`src/rtl/axi_lite_pkg.sv`:
```
// Shared types for the AXI-Lite register-bus responder.
package axi_lite_pkg;
  typedef enum logic [1:0] {
    RESP_OKAY   = 2'b00,
    RESP_SLVERR = 2'b10
  } axi_resp_t;

  typedef enum logic [2:0] {
    IDLE,
    WR_ACC,
    RD_ACC,
    WR_RSP,
    RD_RSP
  } regslv_state_e;
endpackage

```
`src/rtl/axi_lite_hold_buf.sv`:
```
// One-entry holding register; ready is registered and reflects the next-cycle empty state.
module axi_lite_hold_buf #(
  parameter int WIDTH = 32
) (
  input  logic             clk,
  input  logic             rst_n,
  input  logic             load,
  input  logic             clear,
  input  logic [WIDTH-1:0] din,
  output logic             full,
  output logic             ready,
  output logic [WIDTH-1:0] dout
);
  logic full_nxt;

  always_comb begin
    full_nxt = full;
    if (clear) full_nxt = 1'b0;
    if (load)  full_nxt = 1'b1;
  end

  always_ff @(posedge clk or negedge rst_n) begin
    if (!rst_n) begin
      full  <= 1'b0;
      ready <= 1'b0;
      dout  <= '0;
    end else begin
      full  <= full_nxt;
      ready <= !full_nxt;
      if (load) dout <= din;
    end
  end
endmodule

```
`src/rtl/axi_lite_reg_slave.sv`:
```
// AXI-Lite slave port terminated onto a single req/ack CSR bus, with read/write
// arbitration, access timeout and SLVERR reporting.
module axi_lite_reg_slave
  import axi_lite_pkg::*;
#(
  parameter int AW          = 32,
  parameter int DW          = 32,
  parameter int REG_AW      = 10,
  parameter int TIMEOUT_CYC = 16
) (
  input  logic              ACLK,
  input  logic              ARESETn,
  input  logic [AW-1:0]     s_axi_awaddr,
  input  logic              s_axi_awvalid,
  output logic              s_axi_awready,
  input  logic [DW-1:0]     s_axi_wdata,
  input  logic [DW/8-1:0]   s_axi_wstrb,
  input  logic              s_axi_wvalid,
  output logic              s_axi_wready,
  output logic [1:0]        s_axi_bresp,
  output logic              s_axi_bvalid,
  input  logic              s_axi_bready,
  input  logic [AW-1:0]     s_axi_araddr,
  input  logic              s_axi_arvalid,
  output logic              s_axi_arready,
  output logic [DW-1:0]     s_axi_rdata,
  output logic [1:0]        s_axi_rresp,
  output logic              s_axi_rvalid,
  input  logic              s_axi_rready,
  output logic              reg_req,
  output logic              reg_we,
  output logic [REG_AW-1:0] reg_addr,
  output logic [DW-1:0]     reg_wdata,
  output logic [DW/8-1:0]   reg_wstrb,
  input  logic              reg_ack,
  input  logic              reg_err,
  input  logic [DW-1:0]     reg_rdata
);
  localparam int SW = DW / 8;
  localparam int CW = (TIMEOUT_CYC > 1) ? $clog2(TIMEOUT_CYC) : 1;

  regslv_state_e     state, state_nxt;
  logic              aw_load, w_load, ar_load;
  logic              aw_full, w_full, ar_full;
  logic              wr_done, rd_done;
  logic              wr_rdy, rd_rdy, tie, tmo, prio_rd;
  logic [REG_AW-1:0] aw_word, ar_word;
  logic [DW+SW-1:0]  w_buf;
  logic [CW-1:0]     cnt;
  axi_resp_t         bresp_q, rresp_q;
  logic [DW-1:0]     rdata_q;
  logic              unused_addr;

  // The crossbar already decoded the window; only the word index matters here.
  assign unused_addr = ^{s_axi_awaddr[AW-1:REG_AW+2], s_axi_awaddr[1:0],
                         s_axi_araddr[AW-1:REG_AW+2], s_axi_araddr[1:0]};

  assign aw_load = s_axi_awvalid & s_axi_awready;
  assign w_load  = s_axi_wvalid  & s_axi_wready;
  assign ar_load = s_axi_arvalid & s_axi_arready;
  assign wr_done = (state == WR_RSP) & s_axi_bready;
  assign rd_done = (state == RD_RSP) & s_axi_rready;

  axi_lite_hold_buf #(.WIDTH(REG_AW)) u_aw_buf (
    .clk(ACLK), .rst_n(ARESETn), .load(aw_load), .clear(wr_done),
    .din(s_axi_awaddr[REG_AW+1:2]), .full(aw_full), .ready(s_axi_awready), .dout(aw_word)
  );

  axi_lite_hold_buf #(.WIDTH(DW+SW)) u_w_buf (
    .clk(ACLK), .rst_n(ARESETn), .load(w_load), .clear(wr_done),
    .din({s_axi_wstrb, s_axi_wdata}), .full(w_full), .ready(s_axi_wready), .dout(w_buf)
  );

  axi_lite_hold_buf #(.WIDTH(REG_AW)) u_ar_buf (
    .clk(ACLK), .rst_n(ARESETn), .load(ar_load), .clear(rd_done),
    .din(s_axi_araddr[REG_AW+1:2]), .full(ar_full), .ready(s_axi_arready), .dout(ar_word)
  );

  // Loads are looked through so an access starts the cycle after its handshake.
  assign wr_rdy = (aw_full | aw_load) & (w_full | w_load);
  assign rd_rdy = ar_full | ar_load;
  assign tie    = wr_rdy & rd_rdy;
  assign tmo    = (TIMEOUT_CYC != 0) && (cnt == CW'(TIMEOUT_CYC - 1));

  always_ff @(posedge ACLK or negedge ARESETn) begin
    if (!ARESETn) state <= IDLE;
    else          state <= state_nxt;
  end

  always_comb begin
    state_nxt = state;
    case (state)
      IDLE: begin
        if (wr_rdy && (!rd_rdy || !prio_rd)) state_nxt = WR_ACC;
        else if (rd_rdy)                     state_nxt = RD_ACC;
      end
      WR_ACC:  if (reg_ack || tmo) state_nxt = WR_RSP;
      RD_ACC:  if (reg_ack || tmo) state_nxt = RD_RSP;
      WR_RSP:  if (s_axi_bready)   state_nxt = IDLE;
      RD_RSP:  if (s_axi_rready)   state_nxt = IDLE;
      default: state_nxt = IDLE;
    endcase
  end

  always_comb begin
    reg_req      = 1'b0;
    reg_we       = 1'b0;
    s_axi_bvalid = 1'b0;
    s_axi_rvalid = 1'b0;
    case (state)
      WR_ACC: begin
        reg_req = 1'b1;
        reg_we  = 1'b1;
      end
      RD_ACC:  reg_req      = 1'b1;
      WR_RSP:  s_axi_bvalid = 1'b1;
      RD_RSP:  s_axi_rvalid = 1'b1;
      default: ;
    endcase
  end

  assign reg_addr    = reg_we ? aw_word : ar_word;
  assign reg_wdata   = reg_we ? w_buf[DW-1:0] : '0;
  assign reg_wstrb   = reg_we ? w_buf[DW+SW-1:DW] : '0;
  assign s_axi_bresp = bresp_q;
  assign s_axi_rresp = rresp_q;
  assign s_axi_rdata = rdata_q;

  // Response registers only change when an access completes, so they stay
  // stable through the whole VALID phase and between transactions.
  always_ff @(posedge ACLK or negedge ARESETn) begin
    if (!ARESETn) begin
      cnt     <= '0;
      prio_rd <= 1'b0;
      bresp_q <= RESP_OKAY;
      rresp_q <= RESP_OKAY;
      rdata_q <= '0;
    end else begin
      cnt <= reg_req ? cnt + 1'b1 : '0;
      if (state == IDLE && tie) prio_rd <= ~prio_rd;
      if (state == WR_ACC) begin
        if (reg_ack)  bresp_q <= reg_err ? RESP_SLVERR : RESP_OKAY;
        else if (tmo) bresp_q <= RESP_SLVERR;
      end
      if (state == RD_ACC) begin
        if (reg_ack) begin
          rresp_q <= reg_err ? RESP_SLVERR : RESP_OKAY;
          rdata_q <= reg_rdata;
        end else if (tmo) begin
          rresp_q <= RESP_SLVERR;
          rdata_q <= '0;
        end
      end
    end
  end
endmodule

```
`config.mk`:
```
export PLATFORM = asap7
export DESIGN_NAME = axi_lite_reg_slave
export DESIGN_NICKNAME = d
export VERILOG_FILES = /design/src/rtl/axi_lite_pkg.sv /design/src/rtl/axi_lite_hold_buf.sv /design/src/rtl/axi_lite_reg_slave.sv
export SDC_FILE = /design/constraint.sdc
export NUM_CORES = 1
export LEC_CHECK = 0
export ABC_CLOCK_PERIOD_IN_PS = 330
export BUFFER_PORTS_ARGS = -buffer_cell BUFx2_ASAP7_75t_R
export CORE_MARGIN = 1
export CORE_UTILIZATION = 49
export CORNER = TC
export DETAILED_ROUTE_END_ITERATION = 16
export PLACE_DENSITY_LB_ADDON = 0.25
export SYNTH_ARGS = -nofsm -noshare
export SYNTH_HDL_FRONTEND = slang
export SYNTH_SLANG_ARGS = --single-unit
```
`constraint.sdc`:
```
# times in ps, capacitances in fF
create_clock -name ACLK -period 330 [get_ports ACLK]
set_input_delay 16.5 -clock ACLK [delete_from_list [all_inputs] [get_ports ACLK]]
set_output_delay 16.5 -clock ACLK [all_outputs]
set_load 2 [all_outputs]
```
== Word level (Yosys, flattened, before mapping) ==
Index checks and enable logic that the tools add are counted.
Storage, ports and cells
  input bits: 141
  register bits after elaboration: 106
  output and inout bits: 89
  logic and storage cells: 78
Cells by class
  $add $sub $neg: 1
  multiplexer cells: 26
  reductions and logical operators: 15
  bitwise operators: 11
  equal/unequal tests: 10
Operator list (number)
  $mux 32: 3
  $mux 3: 6
  $pmux 3 s5: 1
  $mux 1: 10
  $mux 10: 1
  $mux 4: 2
  $ne 2x2->1 const B: 4
  $and 1x1->1: 7
  $eq 3x2->1 const B: 2
  $mux 2: 3
  $logic_not 1->1: 5
  $reduce_and 5->1: 1
  $add 4x1->4 const B: 1
  $eq 4x4->1 const B: 1
  $reduce_and 2->1: 2
  $eq 3x1->1 const B: 1
  $eq 3x3->1 const B: 1
  $logic_not 3->1: 1
  $ne 3x3->1 const B: 1
  $or 1x1->1: 3
  $logic_and 1x1->1: 2
  $logic_or 1x1->1: 2
  $reduce_bool 2->1: 1
  $reduce_or 2->1: 1
  $not 1->1: 1

== Logic depth before layout (Yosys ltp) ==
Gate-level depths: netlist of the first run.
  depth in word-level cells: 7
  depth in mapped cells: 7
  depth with buffers taken out: 6

== Modules after synthesis ==
Synthesis of the first run repeated with hierarchy kept, for this count alone.
Second synthesis, totals
  cells, all modules: 498
  area total of the unflattened synthesis: 71.515 sq um
By module, submodules not included
  axi_lite_reg_slave: area an instance 33.155 sq um, cells an instance 241, instances 1
  axi_lite_hold_buf at u_w_buf: area an instance 23.313 sq um, cells an instance 159, instances 1
  axi_lite_hold_buf at u_ar_buf ...: area an instance 7.523 sq um, cells an instance 49, instances 2

== Worst setup path after synthesis of the first run ==
No wires, ideal clock.
  path kind: reg2reg
  start: reg cnt[0]
  end: reg state[0]
  slack: 80.8 ps
  arrival time: 225.3 ps
  setup time: 24.0 ps
  required time: 306.0 ps
  stages on the path, launching flop included: 6
  cells stage by stage: DFFASRHQNx1 OR4x1 AND2x2 AO221x2 OR3x1 AOI21x1
On the way
  longest elaborated chain between the ends: 4
  elaborated cells between the ends (all ways): 5
  classes of those cells: 3 x eq/ne; 2 x reduce/logical
RTL lines
  start: declaration: RTL line axi_lite_reg_slave.sv:49  | logic [CW-1:0] cnt;
  start signal: assignment: RTL line axi_lite_reg_slave.sv:139  | cnt <= reg_req ? cnt + 1'b1 : '0;
  $eq 4x4->1 (*): RTL line axi_lite_reg_slave.sv:83  | assign tmo = (TIMEOUT_CYC != 0) && (cnt == CW'(TIMEOUT_CYC - 1));
  $logic_or 1x1->1 (*): RTL line axi_lite_reg_slave.sv:97, axi_lite_reg_slave.sv:98
  $ne 2x2->1 (no line)
  $reduce_and 5->1 (no line) (*)
  end signal: assignment: RTL line axi_lite_reg_slave.sv:87  | else state <= state_nxt;
  end: declaration: RTL line axi_lite_reg_slave.sv:42  | regslv_state_e state, state_nxt;
Mark *: on every way between the ends. The rest lies on a longest branch, timed or not.
A chain may end at the register's enable or synchronous reset.

== Final worst setup path of the first run ==
  start: reg state[1]
  end: out reg_wdata[26]
On the way
  longest elaborated chain between the ends: 3
RTL lines
  $eq 3x1->1: RTL line axi_lite_reg_slave.sv:110  | case (state)
  $mux 1: RTL line axi_lite_reg_slave.sv:110
  $mux 32: RTL line axi_lite_reg_slave.sv:123  | assign reg_wdata = reg_we ? w_buf[DW-1:0] : '0;
  end: declaration: RTL line axi_lite_reg_slave.sv:33  | output logic [DW-1:0] reg_wdata,
Every way passes these cells.

==> flow_summary.yaml, run 1 <==
critical_path:
  worstPathArrival_ps: 299
  crit_path_end_kind: "primary output"
  required_ps: 314
  startpoint_type: "flop"
  crit_type: "flop to primary output"
  crit_fanout: 26
timing:
  setup_viol: 0
  holdWs_ps: 2.87
  timing.final.crit_share_pct: 95.6
  fmax_ghz: 3.17
  slew_violations: 0
  skew_ps: 5.60
  slew_headroom_pct: 31.8
  setup_tns_ps: 0
  hold_viol_final: 0
  grt_setup_unrepaired: "false"
  worst_slew_pin_slew_ps: 218
  fin_crit_ps: 315
power_and_ir_drop:
  p_leak_nw: 74.0
  peakVddDrop_mv: 7.46
  power_w: 0.00203
  powerDensity_mw_per_mm2: 18700
detailed_routing:
  via_count: 6411
  drtPass1Iterations: 4
  wl_um: 1840
  wl_per_cell_um: 1.71
  drtAntennaViolNets: 0
  drcViolationCount: 0
  dr.first_iter.drc_count: 142
  viasPerCell: 5.95
clock_network:
  cts_tree: "done"
  numCtsBuffers: 9
  htreeDepth: 3
  clock_sinks: 104
  clk_latency_ps: 68
  clk_pin_slew_worst_paths_ps: 30
  cts.path.max_buffers: 2
  cts-root-buf: "BUFx4"
floorplanning:
  die_h_um: 13.8
  die_area_sq_um: 190
  ios: 230
  num_rows: 43
  core_area_sq_um: 136
  fp.dieW_um: 13.8
  initial_core_util_pct: 50.0
synth:
  ys.warnings.count: 1
  synth.ff_latch_count: 104
  synth_cell_types: 27
  syn_area_sq_um: 68.1
  synthCells: 435
  syn_area_per_cell_sq_um: 0.157
  ys_seq_area_share_pct: 57.9
global_route:
  grt_pass1_wl_um: 2640
  grt-ovfl-total: 0
  grtUsageTotal_pct: 10.6
  grt_pass1_vias: 5557
  grt_max_degree: 71
placed_design:
  post-place-cells: 786
  io_buffers: 183
  gp_congestion: 0.564
  hpwlAfterDp_um: 1080
finish:
  fin_nets: 1127
  antennaDiodeCount: 0
  fin_cells: 1077
  syn_to_final_growth_pct: 59.6
  fillers: 581
  final_layout_size_suffix_gt1_share_pct: 51.7
  final_core_util_pct: 79.9
worst_hold_path:
  hp-class: "primary input to flop"
status:
  outcome: "finished clean"
run:
  max_cap_violations: 0
registers in the layout, summed over array words and instances (netlist names), 3 cells and up:
name	cells
u_ar_buf.dout	10
u_aw_buf.dout	10
u_w_buf.dout	36
cnt	4
s_axi_rdata	32
state	3
timing repair:
action                     4_1_cts  5_1_grt
resized for setup                1        1
setup buffers                    2        2
gates cloned                     0        0
setup endpoints to repair       46       24
hold endpoints to repair       132       46
hold buffers                   164      107
per-layer routing:
metal	routed length (um)	part of all wire, %	vias up	track usage, %
M1	-	-	2423	-
M2	589	32	3338	22.6
M3	906	49	547	19.9
M4	249	14	101	5.30
M5	93	5.1	2	4.63
M6	0	0	0	0
M7	0	0	-	0
Yosys cell counts:
master,n,area [sq um]
AND2x2,17,1.49
AND2x4,1,0.146
AND3x1,7,0.612
AND4x1,1,0.102
AO21x1,52,4.55
AO221x2,1,0.160
AO22x1,2,0.262
AO32x1,34,3.97
AOI21x1,13,1.52
AOI221x1,1,0.204
BUFx2,17,1.24
BUFx3,12,1.05
BUFx6f,1,0.146
DFFASRHQNx1,104,39.4
INVx1,49,2.14
INVx2,2,0.117
NAND2x1,13,1.14
NOR2x1,88,7.70
OA21x2,5,0.510
OAI21x1,5,0.583
OR2x2,1,0.0875
OR3x1,2,0.175
OR4x1,2,0.204
TIEHIx1,1,0.0437
TIELOx1,1,0.0437
XNOR2x2,1,0.160
XOR2x2,2,0.321
critical path: stages (launching register included):
cell	delay, ps
DFFASRHQNx1	71
NAND2x1	26
OR2x2	30
BUFx4f	46
NOR2x1	23
BUFx2	28
cell type report:
cell class	instances	area [sq um]	share of cell area (%)
tie	106	4.64	4.27
sequential	104	39.4	36.3
clock inverter	6	0.510	0.470
inverter	51	2.26	2.08
clock buffer	10	1.12	1.03
multi-input combinational	248	23.9	22.0
timing repair buffer	466	34.3	31.6
tap	86	2.51	2.31
cells by family (layout without fill, tap and decap cells):
kind of cell | count (synthesis) | in the layout | synth area share (%)
buf+inv | 81 | 533 | 6.90
simple gates | 132 | 132 | 17.1
other cells | 2 | 106 | 0.128
compound gates | 113 | 113 | 17.3
flops | 104 | 104 | 57.9
xor+xnor | 3 | 3 | 0.707
final timing paths:
kind / startpoint / endpoint / slack [ps] / cells past startpoint
worst min-delay path: reg_rdata[12] / s_axi_rdata[12]$_DFFE_PN0P_ / 3 / 4
worst max register to register: cnt[0]$_DFF_PN0_ / s_axi_rdata[20]$_DFFE_PN0P_ / 43 / 6
max in group asynchronous: ARESETn / u_aw_buf.full$_DFF_PN0_ / 247 / 5
min in group asynchronous: ARESETn / state[0]$_DFFE_PN0P_ / 8 / 5
worst min register to register: u_aw_buf.full$_DFF_PN0_ / u_aw_buf.full$_DFF_PN0_ / 66 / 1
worst max-delay path: state[1]$_DFFE_PN0P_ / reg_wdata[26] / 15 / 5
power by group:
part,switching (W),leakage [nW],internal [W]
Clock,0.000129,1.97,0.0000713
Combinational,0.000522,54.3,0.000569
Sequential,0.000123,17.7,0.000614
Total,0.000774,74.0,0.00125
cell usage in the layout (no fill, tap or decap), drive strengths merged:
cell         n
TIELO        2
DFFASRHQN  104
TIEHI      104
AND2        18
AND4         1
AOI221       1
OR2          1
AO21        52
INV         57
XOR2         2
AOI21       13
AO32        34
BUF        476
OR4          2
AND3         7
OAI21        5
AO221        1
OA21         5
AO22         2
NOR2        88
NAND2       13
OR3          2
XNOR2        1
stage by stage:
step           area, sq um  setup slack, ps
2_1_floorplan         72.6             80.8
3_3_place_gp          86.9             55.3
3_5_place_dp          86.9             51.8
4_1_cts                101             5.99
5_1_grt                109             2.68
6_report               109             14.5
Note: power is estimated with default switching activity, not from simulation.
==> run 2, diff against run 1 <==
Settings changed: MAX_ROUTING_LAYER from default to M5.
==> flow_summary.yaml, run 2 (synthesis gave the netlist of run 1 again) <==
timing:
  hold_viol_final: 0
  fmax_ghz: 3.18
  skew_ps: 4.95
  fin_crit_ps: 315
  grt_setup_unrepaired: "false"
  timing.final.crit_share_pct: 95.4
  slew_headroom_pct: 51.3
  setup_viol: 0
  worst_slew_pin_slew_ps: 156
  setup_tns_ps: 0
  slew_violations: 0
power_and_ir_drop:
  p_leak_nw: 74.1
  power_w: 0.00203
  peakVddDrop_mv: 7.74
  powerDensity_mw_per_mm2: 18700
placed_design:
  gp_congestion: 0.611
  hpwlAfterDp_um: 1100
  io_buffers: 183
  place_area_sq_um: 86.9
floorplanning:
  die_h_um: 13.8
  ios: 230
  core_area_sq_um: 136
  fp.dieW_um: 13.8
  die_area_sq_um: 190
  initial_core_util_pct: 50.0
  num_rows: 43
finish:
  final_common_cell: "BUFx2"
  largest_register_ffs: 36
  regMostFlops: "u_w_buf.dout"
  syn_to_final_growth_pct: 59.6
  antennaDiodeCount: 0
  layout_common_cells: "449 x BUFx2, 104 x DFFASRHQNx1, 104 x TIEHIx1"
  fin_nets: 1124
  final_area_sq_um: 109
  final_layout_size_suffix_gt1_share_pct: 51.5
clock_network:
  cts-root-buf: "BUFx4"
  htreeDepth: 3
  clk_pin_slew_worst_paths_ps: 29
  cts.path.max_buffers: 2
  numCtsBuffers: 9
  cts_tree: "done"
  clk_latency_ps: 67
  clock_sinks: 104
global_route:
  grt_pass1_vias: 5725
  grt_pass1_wl_um: 2690
  grt-ovfl-total: 0
  grt_max_degree: 71
  grtUsageTotal_pct: 14.1
critical_path:
  r2r-end: "s_axi_rdata[3]$_DFFE_PN0P_"
  r2r_cells: 6
  reg2reg_from: "cnt[0]$_DFF_PN0_"
  startpoint_type: "flop"
  worstPathArrival_ps: 298
  r2r_slack_ps: 46
  crit_start: "state[1]$_DFFE_PN0P_"
  crit_fanout: 26
  cp-endpoint: "reg_wdata[25]"
  crit_path_end_kind: "primary output"
  required_ps: 314
  crit_type: "flop to primary output"
detailed_routing:
  dr.first_iter.drc_count: 120
  drcViolationCount: 0
  via_count: 6478
  drtAntennaViolNets: 0
  viasPerCell: 6.03
  wl_um: 1890
  drtPass1Iterations: 5
  wl_per_cell_um: 1.76
run:
  max_cap_violations: 0
worst_hold_path:
  hp-class: "primary input to flop"
status:
  outcome: "finished clean"
-- run 2: worst min path at each step --
stage	cells past startpoint	startpoint	end
finish	4	s_axi_wdata[21]	u_w_buf.dout[21]$_DFFE_PN0P_
global route	4	reg_rdata[13]	s_axi_rdata[13]$_DFFE_PN0P_
CTS	2	reg_rdata[18]	s_axi_rdata[18]$_DFFE_PN0P_
detailed placement	1	ARESETn	u_w_buf.dout[30]$_DFFE_PN0P_
global placement	1	ARESETn	u_w_buf.dout[30]$_DFFE_PN0P_
floorplan	0	ARESETn	cnt[0]$_DFF_PN0_
-- run 2: per-stage QoR --
stage	util (%)	hold WS [ps]	cells	setup slack, ps
floorplan	-	-4.66	539	80.8
global placement	63.9	33.4	786	55.2
detailed placement	63.9	33.7	786	51.2
CTS	74.1	-33.4	967	6.48
global route	79.9	-0.736	1074	6.27
finish	79.9	2.76	1074	15.3
-- run 2: repair_timing --
item	CTS	global route
endpoints found under the hold margin	132	51
gates resized for setup	1	1
setup buffers	2	4
setup endpoints to repair	46	25
hold buffers	163	103
-- run 2: routing by layer --
metal / global-route usage (%) / share of wire, % / vias up / wire (um)
M7: - / 0 / - / 0
M2: 22.3 / 32 / 3358 / 609
M5: 4.43 / 4.3 / 0 / 81
M6: - / 0 / 0 / 0
M1: - / - / 2417 / -
M3: 21.4 / 51 / 605 / 958
M4: 5.20 / 13 / 98 / 243
-- run 2: area by class of cell --
type | count | area (sq um)
inverter | 51 | 2.26
clock inverter | 3 | 0.262
fill | 592 | 27.4
tap | 86 | 2.51
clock buffer | 13 | 1.57
timing repair buffer | 463 | 34.1
sequential | 104 | 39.4
multi-input combinational | 248 | 23.9
tie | 106 | 4.64
-- run 2: critical path, cell delays in order (launching register included) --
cell,delay (ps)
DFFASRHQNx1,70
NAND2x1,26
OR2x2,30
BUFx4f,45
NOR2x1,23
BUFx2,27
-- run 2: power by group --
part	leakage, nW	switching (W)	internal, W
clock network	2.30	0.000123	0.0000924
logic	54.1	0.000520	0.000555
registers	17.7	0.000126	0.000614
==> run 3, diff against run 2 <==
Settings changed: ABC_AREA from default to 1, CORE_UTILIZATION 49 to 50.
==> flow_summary.yaml, run 3 <==
finish:
  fin_nets: 1158
  syn_to_final_growth_pct: 57.6
  final_layout_size_suffix_gt1_share_pct: 52.6
  fillers: 534
  largest_register_ffs: 36
  regMostFlops: "u_w_buf.dout"
  multi_input_area_sq_um: 26.4
  antennaDiodeCount: 0
  layout.area.seq_sq_um: 39.4
  fin_cells: 1108
  final_common_cell: "BUFx2"
  layout_common_cells: "458 x BUFx2, 104 x NOR2x1, 104 x DFFASRHQNx1, 104 x TIEHIx1, 71 x AO21x1"
power_and_ir_drop:
  p_leak_nw: 77.5
  p_switching_w: 0.000818
  internal_power_w: 0.00129
  comb_power_share_pct: 54.6
  switching_share_pct: 38.7
  clkPwrFrac_pct: 10.2
  pwr-share-seq_pct: 35.2
  peakVddDrop_mv: 7.87
  powerDensity_mw_per_mm2: 18800
worst_hold_path:
  worstHoldStart: "s_axi_arvalid"
  min_delay_path_depth: 4
  holdPathEnd: "u_ar_buf.ready$_DFF_PN0_"
  hp-class: "primary input to flop"
detailed_routing:
  wl_m2_um: 627
  drtPass1Iterations: 4
  drcViolationCount: 0
  viasPerCell: 6.05
  dr_wl_m4_um: 234
  via_count: 6704
  wl_m3_um: 1060
  wl_um: 2030
  drtAntennaViolNets: 0
  wl_per_cell_um: 1.83
  dr.first_iter.drc_count: 181
synth:
  ys.warnings.count: 1
  synth_top_cell_area_share_pct: 55.3
  synth.ff_latch_count: 104
  syn_area_sq_um: 71.3
  ys.flop_type: "DFFASRHQNx1"
  synth_common_cells: "104 x DFFASRHQNx1, 104 x NOR2x1, 71 x AO21x1"
  synth_cell_types: 26
  synthCells: 458
  syn_area_per_cell_sq_um: 0.156
  ys_seq_area_share_pct: 55.3
  synth_top_cell_by_area: "DFFASRHQNx1"
  async_flop_share_pct: 100
  yosys-top-cells-area: "DFFASRHQNx1 55%, NOR2x1 13%, AO21x1 8.7%"
critical_path:
  r2r_slack_ps: 26
  path_depth: 5
  crit_family: "flip-flops"
  reg2reg_from: "state[1]$_DFFE_PN0P_"
  crit_type: "flop to primary output"
  crit_path_end_kind: "primary output"
  worstPathArrival_ps: 298
  required_ps: 314
  crit_fanout: 11
  critical_path.cell_chain: "AND3x4 -> INVx5 -> BUFx3 -> NOR2x1 -> BUFx2"
  critPathSlowestCell: "DFFASRHQNx1"
  critical-path-max-stage-delay_ps: 81
  r2r_cells: 6
  r2r-end: "s_axi_rdata[11]$_DFFE_PN0P_"
  startpoint_type: "flop"
  crit_buf_inv: 3
placed_design:
  gp_congestion: 0.618
  post-place-cells: 811
  io_buffers: 183
  preCtsSetupSlack_ps: 51.4
  hpwlAfterDp_um: 1130
floorplanning:
  core_area_sq_um: 138
  ios: 230
  die_h_um: 13.9
  initial_core_util_pct: 51.7
  num_rows: 43
  fp.dieW_um: 13.9
  die_area_sq_um: 194
timing:
  setup_tns_ps: 0
  slew_violations: 0
  layout_setup_ws_ps: 15.3
  slew_headroom_pct: 44.4
  grt_setup_unrepaired: "false"
  setup_viol: 0
  worst_slew_pin_slew_ps: 178
  hold_viol_final: 0
  timing.final.crit_share_pct: 95.4
  fin_crit_ps: 315
  fmax_ghz: 3.18
  skew_ps: 4.77
clock_network:
  cts.path.max_buffers: 2
  clk_pin_slew_worst_paths_ps: 28
  clock_sinks: 104
  cts-root-buf: "BUFx4"
  clk_latency_ps: 67
  cts_tree: "done"
  numCtsBuffers: 9
  htreeDepth: 3
status:
  outcome: "finished clean"
run:
  max_cap_violations: 0
global_route:
  grt_max_degree: 73
  grt_pass1_vias: 5835
  grt_pass1_wl_um: 2830
  grtUsageTotal_pct: 14.9
  grt-ovfl-total: 0
## run 3: changes by cell type after synthesis, sizes merged, moves of 9 or more
cell and delta:
INV +9, AO32 -34, OAI21 +15, NOR2 +18
AO22 +30, AND2 -13, AO21 +19
## run 3: how the worst max path moves through the flow
stage,start,end,slack [ps]
2_1_floorplan,state[0]$_DFFE_PN0P_,reg_addr[0],93
3_5_place_dp,state[0]$_DFFE_PN0P_,reg_wdata[12],51
4_1_cts,state[1]$_DFFE_PN0P_,reg_wdata[12],7
5_1_grt,state[1]$_DFFE_PN0P_,reg_wdata[1],3
3_3_place_gp,state[0]$_DFFE_PN0P_,reg_wdata[22],56
6_report,state[1]$_DFFE_PN0P_,reg_wstrb[2],15
## run 3: logic make-up (layout without fill, tap and decap cells)
logic type,count (synthesis),after routing,share of synthesized area (%)
AND/OR/NAND/NOR,131,131,16.9
flip-flops,104,104,55.3
XOR/XNOR,1,1,0.225
AO/OA/AOI/OAI,131,131,19.7
other,2,106,0.123
buffers and inverters,89,549,7.77
## run 3: worst min-delay path, cell delays in order
cell and delay, ps:
BUFx2 13, INVx1 11, OA21x2 24, AO21x1 22
## run 3: cell type report
| class | count | share of cell area [%] |
|---|---|---|
| sequential | 104 | 35.1 |
| tie | 106 | 4.12 |
| timing repair buffer | 472 | 31.0 |
| tap | 86 | 2.23 |
| clock buffer | 13 | 1.37 |
| inverter | 60 | 2.46 |
| multi-input combinational | 263 | 23.5 |
| clock inverter | 3 | 0.246 |
| timing repair inverter | 1 | 0.0519 |
## run 3: power groups by stage
stage	registers, W	clock network (W)	logic (W)
global route	0.000752	0.000226	0.00120
detailed placement	0.000749	0	0.000879
CTS	0.000739	0.000215	0.00103
finish	0.000743	0.000216	0.00115
global placement	0.000744	0	0.000867
floorplan	0.000735	0	0.000693
## run 3: through the flow
| stage | cell area (sq um) | utilization, % | hold slack, ps | power [W] |
|---|---|---|---|---|
| after floorplan | 75.9 | - | -4.66 | 0.00143 |
| after detailed placement | 89.9 | 65.2 | 30.7 | 0.00163 |
| final | 112 | 81.5 | 3.04 | 0.00211 |
| after CTS | 104 | 75.5 | -35.2 | 0.00198 |
| after global routing | 112 | 81.5 | 0.351 | 0.00218 |
| after global placement | 89.9 | 65.2 | 30.9 | 0.00161 |
## run 3: timing repair
| item | CTS | global route |
|---|---|---|
| setup buffers | 0 | 5 |
| endpoints found under the hold margin | 126 | 44 |
| pin swaps | 0 | 0 |
| gates cloned | 1 | 0 |
| setup endpoints to repair | 27 | 27 |
| gates resized for setup | 5 | 0 |
| hold buffers | 168 | 107 |
## run 3: layer usage
layer	share of wire [%]	track usage (%)
M2	31	24.2
M3	52	23.8
M4	12	3.34
M5	5.3	4.58
M6	0	-
M7	0	-
